[src/rtl/load_store_unit.sv]
`default_nettype none
// ============================================================================
// Module      : load_store_unit
// Description : Multi-cycle load/store unit sitting between the execute stage
//               and a ready/valid data bus. Aligns and lane-replicates store
//               data, builds byte strobes, extracts and sign/zero-extends load
//               data, flags misaligned accesses and aborts hung accesses after
//               TIMEOUT cycles.
// Ports       :
//   clk, reset          clock / synchronous active-high reset
//   mem_read, mem_write access request from execute (write wins)
//   funct3              access size/sign (B, H, W, BU, HU; others = W)
//   addr, write_data    byte address and store data
//   stall               hold the core while the access is in flight
//   done, load_data     completion pulse and extended load result
//   misaligned          misaligned access, rejected without bus traffic
//   bus_err             timeout abort, pulsed together with done
//   bus_req/we/addr/wstrb/wdata, bus_ready   request channel
//   bus_rvalid, bus_rdata                    read response channel
// Revision    : 1.0 - initial release
// ============================================================================
module load_store_unit #(
  parameter int TIMEOUT = 256
) (
  input  logic        clk,
  input  logic        reset,
  input  logic        mem_read,
  input  logic        mem_write,
  input  logic [2:0]  funct3,
  input  logic [31:0] addr,
  input  logic [31:0] write_data,
  output logic        stall,
  output logic        done,
  output logic [31:0] load_data,
  output logic        misaligned,
  output logic        bus_err,
  output logic        bus_req,
  output logic        bus_we,
  output logic [31:0] bus_addr,
  output logic [3:0]  bus_wstrb,
  output logic [31:0] bus_wdata,
  input  logic        bus_ready,
  input  logic        bus_rvalid,
  input  logic [31:0] bus_rdata
);

  typedef enum logic [1:0] {
    IDLE = 2'd0,
    REQ  = 2'd1,
    WAIT = 2'd2,
    DONE = 2'd3
  } state_t;

  // Counter only ever needs to reach TIMEOUT-1.
  localparam int            CNT_W    = (TIMEOUT > 2) ? $clog2(TIMEOUT) : 1;
  localparam logic [CNT_W-1:0] CNT_LAST = CNT_W'(TIMEOUT - 1);

  state_t           state;
  state_t           state_nx;
  logic [CNT_W-1:0] cnt;

  // Latched request
  logic             we_q;
  logic [2:0]       f3_q;
  logic [1:0]       lane_q;
  logic [31:2]      word_addr_q;
  logic [3:0]       wstrb_q;
  logic [31:0]      wdata_q;
  logic [31:0]      ld_q;
  logic             err_q;

  // Request decode
  logic             access;
  logic             is_byte;
  logic             is_half;
  logic             mis;
  logic             timeout;
  logic [3:0]       wstrb_new;
  logic [31:0]      wdata_new;
  logic [31:0]      ld_ext;
  logic [7:0]       rd_byte;
  logic [15:0]      rd_half;

  assign access  = mem_read | mem_write;
  // funct3[1:0] == 00 covers B/BU, 01 covers H/HU; everything else is a word.
  assign is_byte = (funct3[1:0] == 2'b00);
  assign is_half = (funct3[1:0] == 2'b01);
  assign mis     = is_byte ? 1'b0 : (is_half ? addr[0] : (addr[1:0] != 2'b00));
  assign timeout = (cnt == CNT_LAST);

  // Store strobes and lane-replicated data; a load requests no byte enables.
  always_comb begin
    wstrb_new = 4'b0000;
    wdata_new = 32'd0;
    if (mem_write) begin
      if (is_byte) begin
        wstrb_new = 4'b0001 << addr[1:0];
        wdata_new = {4{write_data[7:0]}};
      end else if (is_half) begin
        wstrb_new = addr[1] ? 4'b1100 : 4'b0011;
        wdata_new = {2{write_data[15:0]}};
      end else begin
        wstrb_new = 4'b1111;
        wdata_new = write_data;
      end
    end
  end

  // Load lane extraction from the incoming bus word.
  always_comb begin
    rd_byte = 8'd0;
    case (lane_q)
      2'd0:    rd_byte = bus_rdata[7:0];
      2'd1:    rd_byte = bus_rdata[15:8];
      2'd2:    rd_byte = bus_rdata[23:16];
      default: rd_byte = bus_rdata[31:24];
    endcase
    rd_half = lane_q[1] ? bus_rdata[31:16] : bus_rdata[15:0];
    case (f3_q)
      3'b000:  ld_ext = {{24{rd_byte[7]}}, rd_byte};
      3'b100:  ld_ext = {24'd0, rd_byte};
      3'b001:  ld_ext = {{16{rd_half[15]}}, rd_half};
      3'b101:  ld_ext = {16'd0, rd_half};
      default: ld_ext = bus_rdata;
    endcase
  end

  // Next-state and handshake outputs
  always_comb begin
    state_nx   = state;
    stall      = 1'b0;
    misaligned = 1'b0;
    case (state)
      IDLE: begin
        if (access) begin
          if (mis) begin
            misaligned = 1'b1;
          end else begin
            stall    = 1'b1;
            state_nx = REQ;
          end
        end
      end
      REQ: begin
        stall = 1'b1;
        // The abort takes precedence over a handshake in the final cycle.
        if (timeout) begin
          state_nx = DONE;
        end else if (bus_ready) begin
          state_nx = we_q ? DONE : WAIT;
        end
      end
      WAIT: begin
        stall = 1'b1;
        if (timeout || bus_rvalid) begin
          state_nx = DONE;
        end
      end
      DONE: begin
        state_nx = IDLE;
      end
      default: begin
        state_nx = IDLE;
      end
    endcase
  end

  always_ff @(posedge clk) begin
    if (reset) begin
      state       <= IDLE;
      cnt         <= '0;
      we_q        <= 1'b0;
      f3_q        <= 3'd0;
      lane_q      <= 2'd0;
      word_addr_q <= 30'd0;
      wstrb_q     <= 4'd0;
      wdata_q     <= 32'd0;
      ld_q        <= 32'd0;
      err_q       <= 1'b0;
    end else begin
      state <= state_nx;
      case (state)
        IDLE: begin
          cnt <= '0;
          if (state_nx == REQ) begin
            we_q        <= mem_write;
            f3_q        <= funct3;
            lane_q      <= addr[1:0];
            word_addr_q <= addr[31:2];
            wstrb_q     <= wstrb_new;
            wdata_q     <= wdata_new;
            ld_q        <= 32'd0;
            err_q       <= 1'b0;
          end
        end
        REQ: begin
          cnt   <= cnt + 1'b1;
          err_q <= timeout;
        end
        WAIT: begin
          cnt   <= cnt + 1'b1;
          err_q <= timeout;
          if (!timeout && bus_rvalid) begin
            ld_q <= ld_ext;
          end
        end
        default: begin
          cnt <= '0;
        end
      endcase
    end
  end

  assign done      = (state == DONE);
  assign bus_err   = done & err_q;
  assign load_data = done ? ld_q : 32'd0;
  assign bus_req   = (state == REQ);
  assign bus_we    = bus_req & we_q;
  assign bus_addr  = bus_req ? {word_addr_q, 2'b00} : 32'd0;
  assign bus_wstrb = bus_req ? wstrb_q : 4'd0;
  assign bus_wdata = bus_req ? wdata_q : 32'd0;

endmodule
`default_nettype wire

[config.mk]
export PLATFORM = ihp-sg13g2
export DESIGN_NAME = load_store_unit
export DESIGN_NICKNAME = d
export VERILOG_FILES = /design/src/rtl/load_store_unit.sv
export SDC_FILE = /design/constraint.sdc
export NUM_CORES = 1
export LEC_CHECK = 0
export BUFFER_PORTS_ARGS = -buffer_cell sg13g2_buf_2
export CAP_MARGIN = 30
export CORE_MARGIN = 20
export CORE_UTILIZATION = 30
export DETAILED_ROUTE_END_ITERATION = 7
export PLACE_DENSITY = 0.6
export SLEW_MARGIN = 15
export SYNTH_ARGS = -nofsm -noshare
export SYNTH_HDL_FRONTEND = slang
export SYNTH_SLANG_ARGS = --single-unit
[constraint.sdc]
create_clock -name clk -period 1.25 [get_ports clk]
set_clock_uncertainty 0.1 [all_clocks]
set_input_delay 0.25 -clock clk [delete_from_list [all_inputs] [get_ports clk]]
set_output_delay 0.25 -clock clk [all_outputs]
set_load 0.05 [all_outputs]
==> reports/results.txt, run 1 <==
Status: finished with violations
Failing checks: max-fanout violations, negative setup slack
Root Buffer: buf_8
Initial antenna violation count: 0
Routed length on Metal2: 19,590 um
Placed inst area: 0.01548 mm^2
Critical Path End Type: primary output
Rel. slew slack: 86.01%
Setup_tns: -37.04 ns
Clock Tree Buf Depth: 3
Vias in the first global route: 7,435
R2R depth: 11
CTS tree: done
Final HPWL DP: 26,580 um
Dominant cell type by area after synthesis: dfrbpq_1
Leakage Power: 1304 nW
Placement Rows: 51
Final Hold Viols: 0
GRT Total Usage: 8.149%
Pwr per Cell Area: 600.1 mW/mm^2
Max Freq: 646.7 MHz
Top cells by area, synth: dfrbpq_1, nand2_1, and2_1
CP Launch Type: register
# port buffers: 208
Slowest stage delay, CP: 0.18 ns
Setup ws final: -0.2962 ns
Area grow syn2layout: 77.28%
Post-DRT Antenna Nets: 0
Ys flop type: dfrbpq_1
Worst VDD drop: 13.55 mV
Hold depth: 3
Routed length on Metal4: 659 um
Register area share after synthesis: 47.51%
Layout fillers: 2,077
Most used cell, CP: nor2_2
Largest net degree at the start of global routing: 17
DR WL/cell: 26.57 um
# DRC: 0
Post-synthesis cell type count: 32
Core area: 0.03822 mm^2
Avg Cell Area, Syn: 14.92 um^2
RSZ-0062 raised after global routing: true
DRT iter0 DRCs: 404
Die W: 238.8 um
Gp weighted congestion: 0.5912
CP arrival: 1.20 ns
Min-Delay Path Class: input pin to register
DIE AREA: 0.05704 mm^2
Number of H-tree levels: 5
Mapped Cells: 795
DR WL Metal3: 15,330 um
First-pass GRT wire length: 53,310 um
Max-fanout violation count: 1
Max Slew Vio Count: 0
Most frequent cell after synthesis: nand2_1
Grt ovf: 0
Final setup viols: 207
Worst Setup Path Type: register to primary output
Initial Util: 31.03%
N_taps: 0
Worst-margin pin slew: 0.3508 ns
Worst skew pair latency: 0.38 ns
Synthesized area: 0.01186 mm^2
Total CTS buffers: 49
Clock-pin slew on the worst setup and hold paths: 0.02 ns
Final wirelength: 35,580 um
Crit-path cells: or2_2 > a221oi_1 > buf_4 > nor2_2 > nor2_2 > buf_8
Hold Slack: 0.01778 ns
Nets: 1,433
Via count of the routed design: 7,051
Top-area cell type share of the netlist area: 47.51%
Synth Warn #: 1
Worst path slowest cell: dfrbpq_2
Die height: 238.8 um
Worst-path maximum fanout: 3
Ratio of final minimum period to clock period: 123.7%
First-pass detailed-route iteration total: 4
Max-cap violation count: 0
Most instantiated cells after synthesis: nand2_1, dfrbpq_1, and2_1, a21oi_1, buf_1
I/O Pins: 211
Via-to-Cell Ratio: 5.266
Share of cells above drive strength 1: 31.22%
Antenna cells: 0
Data required, critical path: 0.90 ns
Finished Cell Area: 0.02102 mm^2
Synth Register Bits: 115
CTS Sinks: 115
Final Critical Period: 1.546 ns
## layer usage
metal | vias up | GRT usage [%] | part of all wire, %
Metal1 | 3735 | - | -
Metal2 | 3199 | 20.74 | 55
Metal3 | 117 | 12.70 | 43
Metal4 | 0 | 0 | 1.9
Metal5 | - | 0 | 0
## repair_timing
item | 4_1_cts | 5_1_grt
hold endpoints to repair | 53 | 10
pin swaps | 18 | 56
setup buffers | 18 | 15
gates resized for setup | 242 | 124
setup endpoints to repair | 153 | 218
hold buffers | 53 | 10
## layout make-up
class                      instances  area [um^2]  share of cell area [%]
timing repair buffer             443         7238                   34.43
sequential                       115         5637                   26.81
multi-input combinational        581         5610                   26.68
clock buffer                      49         1504                   7.155
tie                              117        849.1                   4.039
inverter                          21        114.3                  0.5437
clock inverter                    13        70.76                  0.3366
## metrics by stage
stage / cells / power (mW) / setup slack (ns) / util [%]
after global placement: 1186 / 6.648 / -0.1797 / 40.49
after floorplan: 910 / 6.050 / -0.02787 / -
after global routing: 1339 / 13.10 / -0.4517 / 55.01
after detailed placement: 1186 / 6.662 / -0.1970 / 40.49
final: 1339 / 12.62 / -0.2962 / 55.01
after CTS: 1319 / 12.37 / -0.3267 / 51.84
## registers in the layout, summed over array words and instances, names as in the netlist
| name | cells |
|---|---|
| wdata_q | 32 |
| f3_q | 3 |
| we_q | 1 |
| state | 2 |
| cnt | 8 |
| ld_q | 32 |
| err_q | 1 |
| wstrb_q | 4 |
| lane_q | 2 |
| word_addr_q | 30 |
## cells in the final DEF (no fill, tap or decap), types with 11 or more instances in the layout
master | synthesis | routed
a21oi_1 | 95 | 88
a221oi_1 | 25 | 25
a22oi_1 | 17 | 17
and2_1 | 107 | 85
and2_2 | 0 | 22
buf_1 | 54 | 84
buf_16 | 0 | 38
buf_2 | 12 | 127
buf_8 | 6 | 178
dfrbpq_1 | 115 | 113
dlygate4sd3_1 | 0 | 63
inv_1 | 21 | 34
mux2_1 | 17 | 17
nand2_1 | 161 | 131
nand2_2 | 1 | 31
nand3_1 | 44 | 44
nor2_1 | 14 | 11
nor2b_1 | 15 | 13
nor3_1 | 25 | 25
o21ai_1 | 28 | 28
tiehi | 1 | 115
## logic make-up (layout without fill, tap and decap cells)
kind of cell / count (synthesis) / after routing / synth area share (%)
xor+xnor: 7 / 7 / 0.8568
buf+inv: 97 / 526 / 6.870
simple gates: 384 / 384 / 26.93
compound gates: 172 / 172 / 14.79
other cells: 2 / 117 / 0.1224
mux: 18 / 18 / 2.922
flops: 115 / 115 / 47.51
## final timing paths
check,slack [ns],end,from
worst min-delay path,0.02,wdata_q[0],write_data[0]
worst max-delay path,-0.30,stall,state[0]
worst max register to register,-0.21,word_addr_q[26],state[0]
worst min register to register,0.19,ld_q[5],ld_q[5]
## worst max-delay path: cells and delay by family (launching register included)
kind                   cells  cell delay, ns
AOI/OAI and AO/OA          1            0.11
and+or+nand+nor            3            0.28
buffers and inverters      2            0.25
DFF                        1            0.18
## power breakdown
part	internal (mW)	switching (mW)
registers	5.22	0.0638
logic	1.09	0.882
clock network	3.82	1.53
No activity file was read; power rests on OpenSTA's default activity.
==> inputs of run 2 (changes only) <==
ABC_AREA = 1   (was not set)
PLACE_DENSITY = 0.59   (was 0.6)
==> run 2 against run 1 <==
The flow still finishes with violations (max-fanout violations, negative setup slack). Cell count increased by 6.9%. Critical path type unchanged. Critical path depth increased by 4. Routed wire length increased by 1.1%. Sequential cell count unchanged. Synthesized cell count increased by 9.2%. Via count increased by 2.9%. Worst setup slack got worse by 0.14 ns. First-iteration DRC count decreased by 31%.
==> reports/results.txt, run 2 <==
Status: finished with violations
Failing checks: max-fanout violations, negative setup slack
First-pass detailed-route iteration total: 5 (+1)
Final Critical Period: 1.685 ns (+0.1385 ns)
Worst-margin pin slew: 0.2980 ns (-0.05280 ns)
Top cells by area, synth: dfrbpq_1, nand2_1, nor2_1
Clock Tree Buf Depth: 3 (unchanged)
Worst path slowest cell: dfrbpq_2
DR top layer: Metal5
Final HPWL DP: 26,540 um (-0.13%)
Area taken by multi-input logic gates: 0.006064 mm^2 (+8.1%)
Register area share after synthesis: 46.43% (-1.1 points)
Largest net degree at the start of global routing: 17 (unchanged)
Final setup viols: 209 (+0.97%)
RSZ-0062 raised after global routing: true
Max Slew Vio Count: 0 (unchanged)
CTS tree: done
Initial Util: 30.77% (-0.26 points)
Setup ws final: -0.4347 ns (-0.1385 ns)
Max Freq: 593.6 MHz (-8.2%)
Fin util: 56.77% (+1.8 points)
Ys flop type: dfrbpq_1
Post-synthesis cell type count: 29 (-9.4%)
FF+latch area: 0.005643 mm^2 (about the same)
Leading cell type in the layout, fill and taps excluded: buf_8
Synth Warn #: 1 (unchanged)
Crit-path cells: nand2_2 > nor3_2 > nand3_1 > nor2b_2 > nand3_1 > nand3_1 > nand2_2 > nand2_2 > inv_4 > buf_8
Max-fanout violation count: 1 (unchanged)
CP Launch Type: register
Area grow syn2layout: 84.47%
First-pass GRT wire length: 53,030 um (-0.53%)
Grt ovf: 0 (unchanged)
Final Hold Viols: 0 (unchanged)
Gp weighted congestion: 0.6085 (+2.9%)
Vias in the first global route: 7,687 (+3.4%)
Worst-path maximum fanout: 2 (-1)
Ratio of final minimum period to clock period: 134.8% (+11 points)
Rel. slew slack: 88.12% (+2.1 points)
Worst skew pair latency: 0.36 ns (-0.02 ns)
DIE AREA: 0.05815 mm^2 (+1.9%)
Routed length on Metal2: 19,390 um (-1.0%)
DR WL Metal3: 15,850 um (+3.4%)
Antenna cells: 0 (unchanged)
# port buffers: 208 (unchanged)
Routed length on Metal4: 711 um (+7.9%)
Regs by FF count: ld_q (32), wdata_q (32), word_addr_q (30)
Total CTS buffers: 49 (unchanged)
Number of H-tree levels: 5 (unchanged)
Max-cap violation count: 0 (unchanged)
Avg Cell Area, Syn: 13.98 um^2 (-6.3%)
Initial antenna violation count: 0 (unchanged)
Worst Setup Path Type: register to primary output
Top cell family by delay on the critical path: simple AND/OR/NAND/NOR gates
Die height: 241.1 um (+0.97%)
Min-Delay Path Class: input pin to register
GRT Total Usage: 7.945% (-0.20 points)
Synthesized area: 0.01214 mm^2 (+2.3%)
Mapped Cells: 868 (+9.2%)
Pre-CTS setup slack: -0.3289 ns (-0.1318 ns)
Nets: 1,526 (+6.5%)
Clock-pin slew on the worst setup and hold paths: 0.02 ns (about the same)
Via count of the routed design: 7,259 (+2.9%)
Share of cells above drive strength 1: 39.73% (+8.5 points)
N_taps: 0 (unchanged)
Most frequent cell after synthesis: nand2_1
Final wirelength: 35,970 um (+1.1%)
Synth Register Bits: 115 (unchanged)
Data required, critical path: 0.90 ns (about the same)
Root Buffer: buf_8
Slowest stage delay, CP: 0.19 ns (about the same)
DR WL/cell: 25.12 um (-5.5%)
Dominant cell type by area after synthesis: dfrbpq_1
Critical Path End Type: primary output
Leakage Power: 1324 nW (+1.6%)
Hold Slack: 0.02709 ns (+0.009310 ns)
CP arrival: 1.33 ns (+0.13 ns)
CTS Sinks: 115 (unchanged)
Worst path bufs/invs: 2 (unchanged)
Most instantiated cells after synthesis: nand2_1, nor2_1, dfrbpq_1, a21oi_1, nor2b_1
Layout fillers: 2,073 (-0.19%)
# DRC: 0 (unchanged)
Die W: 241.1 um (+0.97%)
Post-DRT Antenna Nets: 0 (unchanged)
Worst VDD drop: 15.04 mV (+11%)
I/O Pins: 211 (unchanged)
Via-to-Cell Ratio: 5.069 (-3.7%)
Placement Rows: 52 (+2.0%)
DRT iter0 DRCs: 279 (-31%)
Top-area cell type share of the netlist area: 46.43% (-1.1 points)
Core area: 0.03944 mm^2 (+3.2%)
Most frequent cells in the layout: buf_8, buf_2, tiehi, buf_1, dfrbpq_1
Pwr per Cell Area: 628.5 mW/mm^2 (+4.7%)
==> run 2: layout make-up <==
type / count / share of cell area (%)
flip-flops and latches: 115 / 25.20
tie cells: 117 / 3.793
clock inverters: 13 / 0.3161
clock buffers: 49 / 6.719
repair buffers: 453 / 34.70
inverters: 70 / 2.180
multi-input cells: 615 / 27.08
==> run 2: worst paths after layout <==
path | start | end | slack, ns | cells after the start
worst max-delay path | cnt[0] | stall | -0.43 | 10
worst min-delay path | addr[29] | word_addr_q[29] | 0.03 | 3
worst max register to register | cnt[0] | ld_q[24] | -0.27 | 14
worst min register to register | err_q | err_q | 0.20 | 2
==> run 2: metal layers <==
layer,vias to the layer above,global-route usage [%]
Metal1,3919,-
Metal2,3191,19.32
Metal3,145,13.05
Metal4,4,0.06738
Metal5,-,0
==> run 2: cell families after synthesis <==
group | after synthesis | share of synthesized area, %
AO/OA/AOI/OAI | 186 | 15.00
multiplexers | 8 | 1.196
other | 2 | 0.1196
AND/OR/NAND/NOR | 421 | 28.59
buffers and inverters | 136 | 8.672
flip-flops | 115 | 46.43
==> run 2: power breakdown <==
group          switching, mW  internal [mW]
clock                   1.53           3.82
sequential             0.127           5.48
combinational           1.39           1.72
total                   3.05           11.0
==> run 2: through the flow <==
step	std cells	cell area (um^2)	TNS [ns]	power (mW)
floorplan	983	13530	-6.810	7.077
global placement	1303	16240	-20.35	7.694
detailed placement	1303	16240	-25.82	7.715
CTS	1413	20950	-43.43	13.66
global route	1432	22390	-65.62	14.61
finish	1432	22390	-47.02	14.07
==> run 2: worst register-to-register path, stage by stage, from the launching register on <==
cell and delay [ns]:
dfrbpq_2 0.19, nand2_2 0.06, nor3_2 0.10, nand3_1 0.14, nor2b_2 0.08, nand3_1 0.10, nand3_1 0.08, nand2_2 0.07
buf_1 0.09, buf_8 0.08, buf_8 0.08, buf_16 0.08, nand3_1 0.04, nand2_1 0.06, nor2_1 0.07
==> run 2: timing repair <==
item	in CTS	in global routing
pin swaps	57	28
hold buffers	39	0
setup endpoints to repair	208	210
setup buffers	11	24
hold endpoints to repair	40	0
gates resized for setup	330	154
==> inputs of run 3 (changes only) <==
--- a/config.mk
+++ b/config.mk
@@ -9,4 +9,5 @@
 export BUFFER_PORTS_ARGS = -buffer_cell sg13g2_buf_2
 export CAP_MARGIN = 30
+export CORE_ASPECT_RATIO = 0.9
 export CORE_MARGIN = 20
 export CORE_UTILIZATION = 30
==> constraint.sdc (replaced) <==
create_clock -name clk -period 1.25 [get_ports clk]
set_clock_uncertainty 0.1 [all_clocks]
set_input_delay 0.1875 -clock clk [delete_from_list [all_inputs] [get_ports clk]]
set_output_delay 0.1875 -clock clk [all_outputs]
set_load 0.05 [all_outputs]
==> run 3 against run 2 <==
The run still ends with max-fanout violations, negative setup slack unresolved. Fmax rose by 5.6%. Count of clock-buffer cells in the layout did not move. Utilization fell by 0.30 points. Sequential power barely moved.
==> reports/results.txt, run 3 (same netlist as run 2, synthesis figures left out) <==
Combinational power share: 21.8% (-0.4 points)
R2r endpoint: ld_q[1]
Fin util: 56.46% (-0.30 points)
Failing checks: max-fanout violations, negative setup slack
R2R depth: 14 (unchanged)
Placed inst area: 0.01633 mm^2 (+0.56%)
Final Critical Period: 1.595 ns (-0.09006 ns)
Flop pwr share: 39.9% (about the same)
CTS tree: done
R2R Path Start: state[0]
Nets: 1,528 (+0.13%)
Final wirelength: 36,240 um (+0.76%)
Largest net degree at the start of global routing: 17 (unchanged)
N_taps: 0 (unchanged)
Finished Cell Area: 0.02214 mm^2 (-1.1%)
Final Hold Viols: 0 (unchanged)
Initial Util: 30.95% (+0.18 points)
DIE AREA: 0.05817 mm^2 (about the same)
DR WL/cell: 25.27 um (+0.62%)
Area taken by multi-input logic gates: 0.005958 mm^2 (-1.7%)
CP Launch Type: register
Rel. slew slack: 87.66% (-0.46 points)
DR WL Metal3: 15,270 um (-3.7%)
Routed length on Metal2: 19,930 um (+2.8%)
Placement Rows: 49 (-5.8%)
Die height: 230.8 um (-4.3%)
Min-Delay Path Class: input pin to register
Initial antenna violation count: 0 (unchanged)
Setup_tns: -36.54 ns (+10.48 ns)
Max Freq: 627.1 MHz (+5.6%)
Max Slew Vio Count: 0 (unchanged)
Most frequent cells in the layout: buf_8, buf_2, tiehi, dfrbpq_1, nand2_1
Status: finished with violations
Regs by FF count: ld_q (32), wdata_q (32), word_addr_q (30)
Critical Path End Type: primary output
Hold depth: 4 (+1)
Proportion of power drawn by the clock network: 38.4% (+0.4 points)
Pwr per Cell Area: 634.2 mW/mm^2 (+0.90%)
Grt ovf: 0 (unchanged)
Worst VDD drop: 6.613 mV (-56%)
Total CTS buffers: 49 (unchanged)
Hold Slack: 0.03258 ns (+0.005489 ns)
Setup ws final: -0.3447 ns (+0.09006 ns)
Ratio of final minimum period to clock period: 127.6% (-7.2 points)
R2R Setup Slk: -0.22 ns (+0.05 ns)
Metal2 Usage GRT: 20.06% (+0.75 points)
CP arrival: 1.31 ns (-0.02 ns)
Data required, critical path: 0.96 ns (+0.06 ns)
Worst Setup Path Type: register to primary output
Max-fanout violation count: 1 (unchanged)
Hold Path Sink: wdata_q[20]
P_sw: 3.058 mW (+0.30%)
Vias in the first global route: 7,639 (-0.62%)
# DRC: 0 (unchanged)
GRT Total Usage: 7.998% (+0.053 points)
First-pass detailed-route iteration total: 4 (-1)
Top Usage Layer GRT: Metal2
Leakage Power: 1318 nW (-0.49%)
Final setup viols: 206 (-1.4%)
Via-to-Cell Ratio: 5.063 (-0.13%)
GR Metal4 Demand/Resource: 0.1635% (+0.096 points)
Core area: 0.03921 mm^2 (-0.58%)
Post-DRT Antenna Nets: 0 (unchanged)
Final Power: 14.04 mW (-0.23%)
Max-cap violation count: 0 (unchanged)
Die W: 252.0 um (+4.5%)
Layout fillers: 2,069 (-0.19%)
# port buffers: 208 (unchanged)
RSZ-0062 raised after global routing: true
Int Pwr: 10.98 mW (-0.38%)
Hold path startpoint: write_data[20]
Root Buffer: buf_8
Gp weighted congestion: 0.6027 (-0.95%)
Worst-margin pin slew: 0.3095 ns (+0.01155 ns)
Share of cells above drive strength 1: 38.84% (-0.89 points)
Clock Tree Buf Depth: 3 (unchanged)
Final HPWL DP: 26,840 um (+1.1%)
Switching Share: 21.78% (+0.11 points)
Metal3 Use GR: 12.60% (-0.46 points)
Number of H-tree levels: 5 (unchanged)
DRT iter0 DRCs: 383 (+37%)
Via count of the routed design: 7,260 (+0.014%)
Leading cell type in the layout, fill and taps excluded: buf_8
Area grow syn2layout: 82.40%
Clock-pin slew on the worst setup and hold paths: 0.02 ns (about the same)
Worst skew pair latency: 0.37 ns (about the same)
Worst-path maximum fanout: 2 (unchanged)
FF+latch area: 0.005641 mm^2 (about the same)
First-pass GRT wire length: 53,520 um (+0.94%)
I/O Pins: 211 (unchanged)
Antenna cells: 0 (unchanged)
CTS Sinks: 115 (unchanged)
Routed length on Metal4: 1034 um (+45%)
[run 3: cell types whose count changed in the layout (fill, tap and decap cells not counted), moves of 3 or more]
cell           delta
buf_1            -15
a21oi_1          +11
a21oi_2          -11
buf_16           -10
buf_2            +10
buf_8             +9
nor2_1            +9
nor2_2            -9
inv_8             -6
nand2_1           +5
nand2_2           -5
buf_4             +4
dlygate4sd3_1     +4
inv_2             +3
[run 3: worst max-delay path: stages, from the launching register on]
cell and delay, ns:
dfrbpq_2 0.18, nand2_2 0.06, nor3_2 0.08, nand3_1 0.14, nor2b_2 0.08, nand3_1 0.10, nand3_1 0.08, nand2_2 0.07
nand2_2 0.05, inv_4 0.03, buf_8 0.08
[run 3: per-stage QoR]
step | std cells | worst slack [ns]
3_3_place_gp | 1301 | -0.1524
5_1_grt | 1434 | -0.5199
6_report | 1434 | -0.3447
3_5_place_dp | 1303 | -0.1815
4_1_cts | 1423 | -0.3788
2_1_floorplan | 983 | -0.1560
[run 3: worst max-delay path by stage]
stage | startpoint | end | cells after the start | slack, ns
final | cnt[0] | stall | 10 | -0.34
after global routing | cnt[0] | stall | 10 | -0.52
after CTS | cnt[1] | stall | 10 | -0.38
after detailed placement | funct3[1] | ld_q[1] | 14 | -0.18
after global placement | funct3[1] | ld_q[1] | 14 | -0.15
after floorplan | funct3[0] | ld_q[4] | 13 | -0.16
[run 3: power groups by stage]
stage	registers, mW	clock network, mW	logic (mW)
finish	5.60	5.39	3.06
global route	5.62	5.67	3.30
CTS	5.59	5.44	2.71
detailed placement	5.63	0	2.14
global placement	5.62	0	2.11
floorplan	5.59	0	1.42
[run 3: layout make-up]
type                    instances  share of cell area, %
repair buffers                455                  34.48
multi-input cells             615                  26.92
flip-flops and latches        115                  25.48
clock buffers                  49                  6.795
tie cells                     117                  3.836
inverters                      70                  2.172
clock inverters                13                 0.3196
[run 3: routing by layer]
metal | share of wire [%] | up-vias
Metal1 | - | 3927
Metal3 | 42 | 124
Metal5 | 0 | -
Metal4 | 2.9 | 0
Metal2 | 55 | 3209
[run 3: timing repair]
action / CTS / global route
pin swaps: 44 / 28
endpoints found under the hold margin: 43 / 0
setup buffers: 25 / 19
endpoints found under the setup margin: 202 / 214
hold buffers: 43 / 0
gates resized for setup: 304 / 132
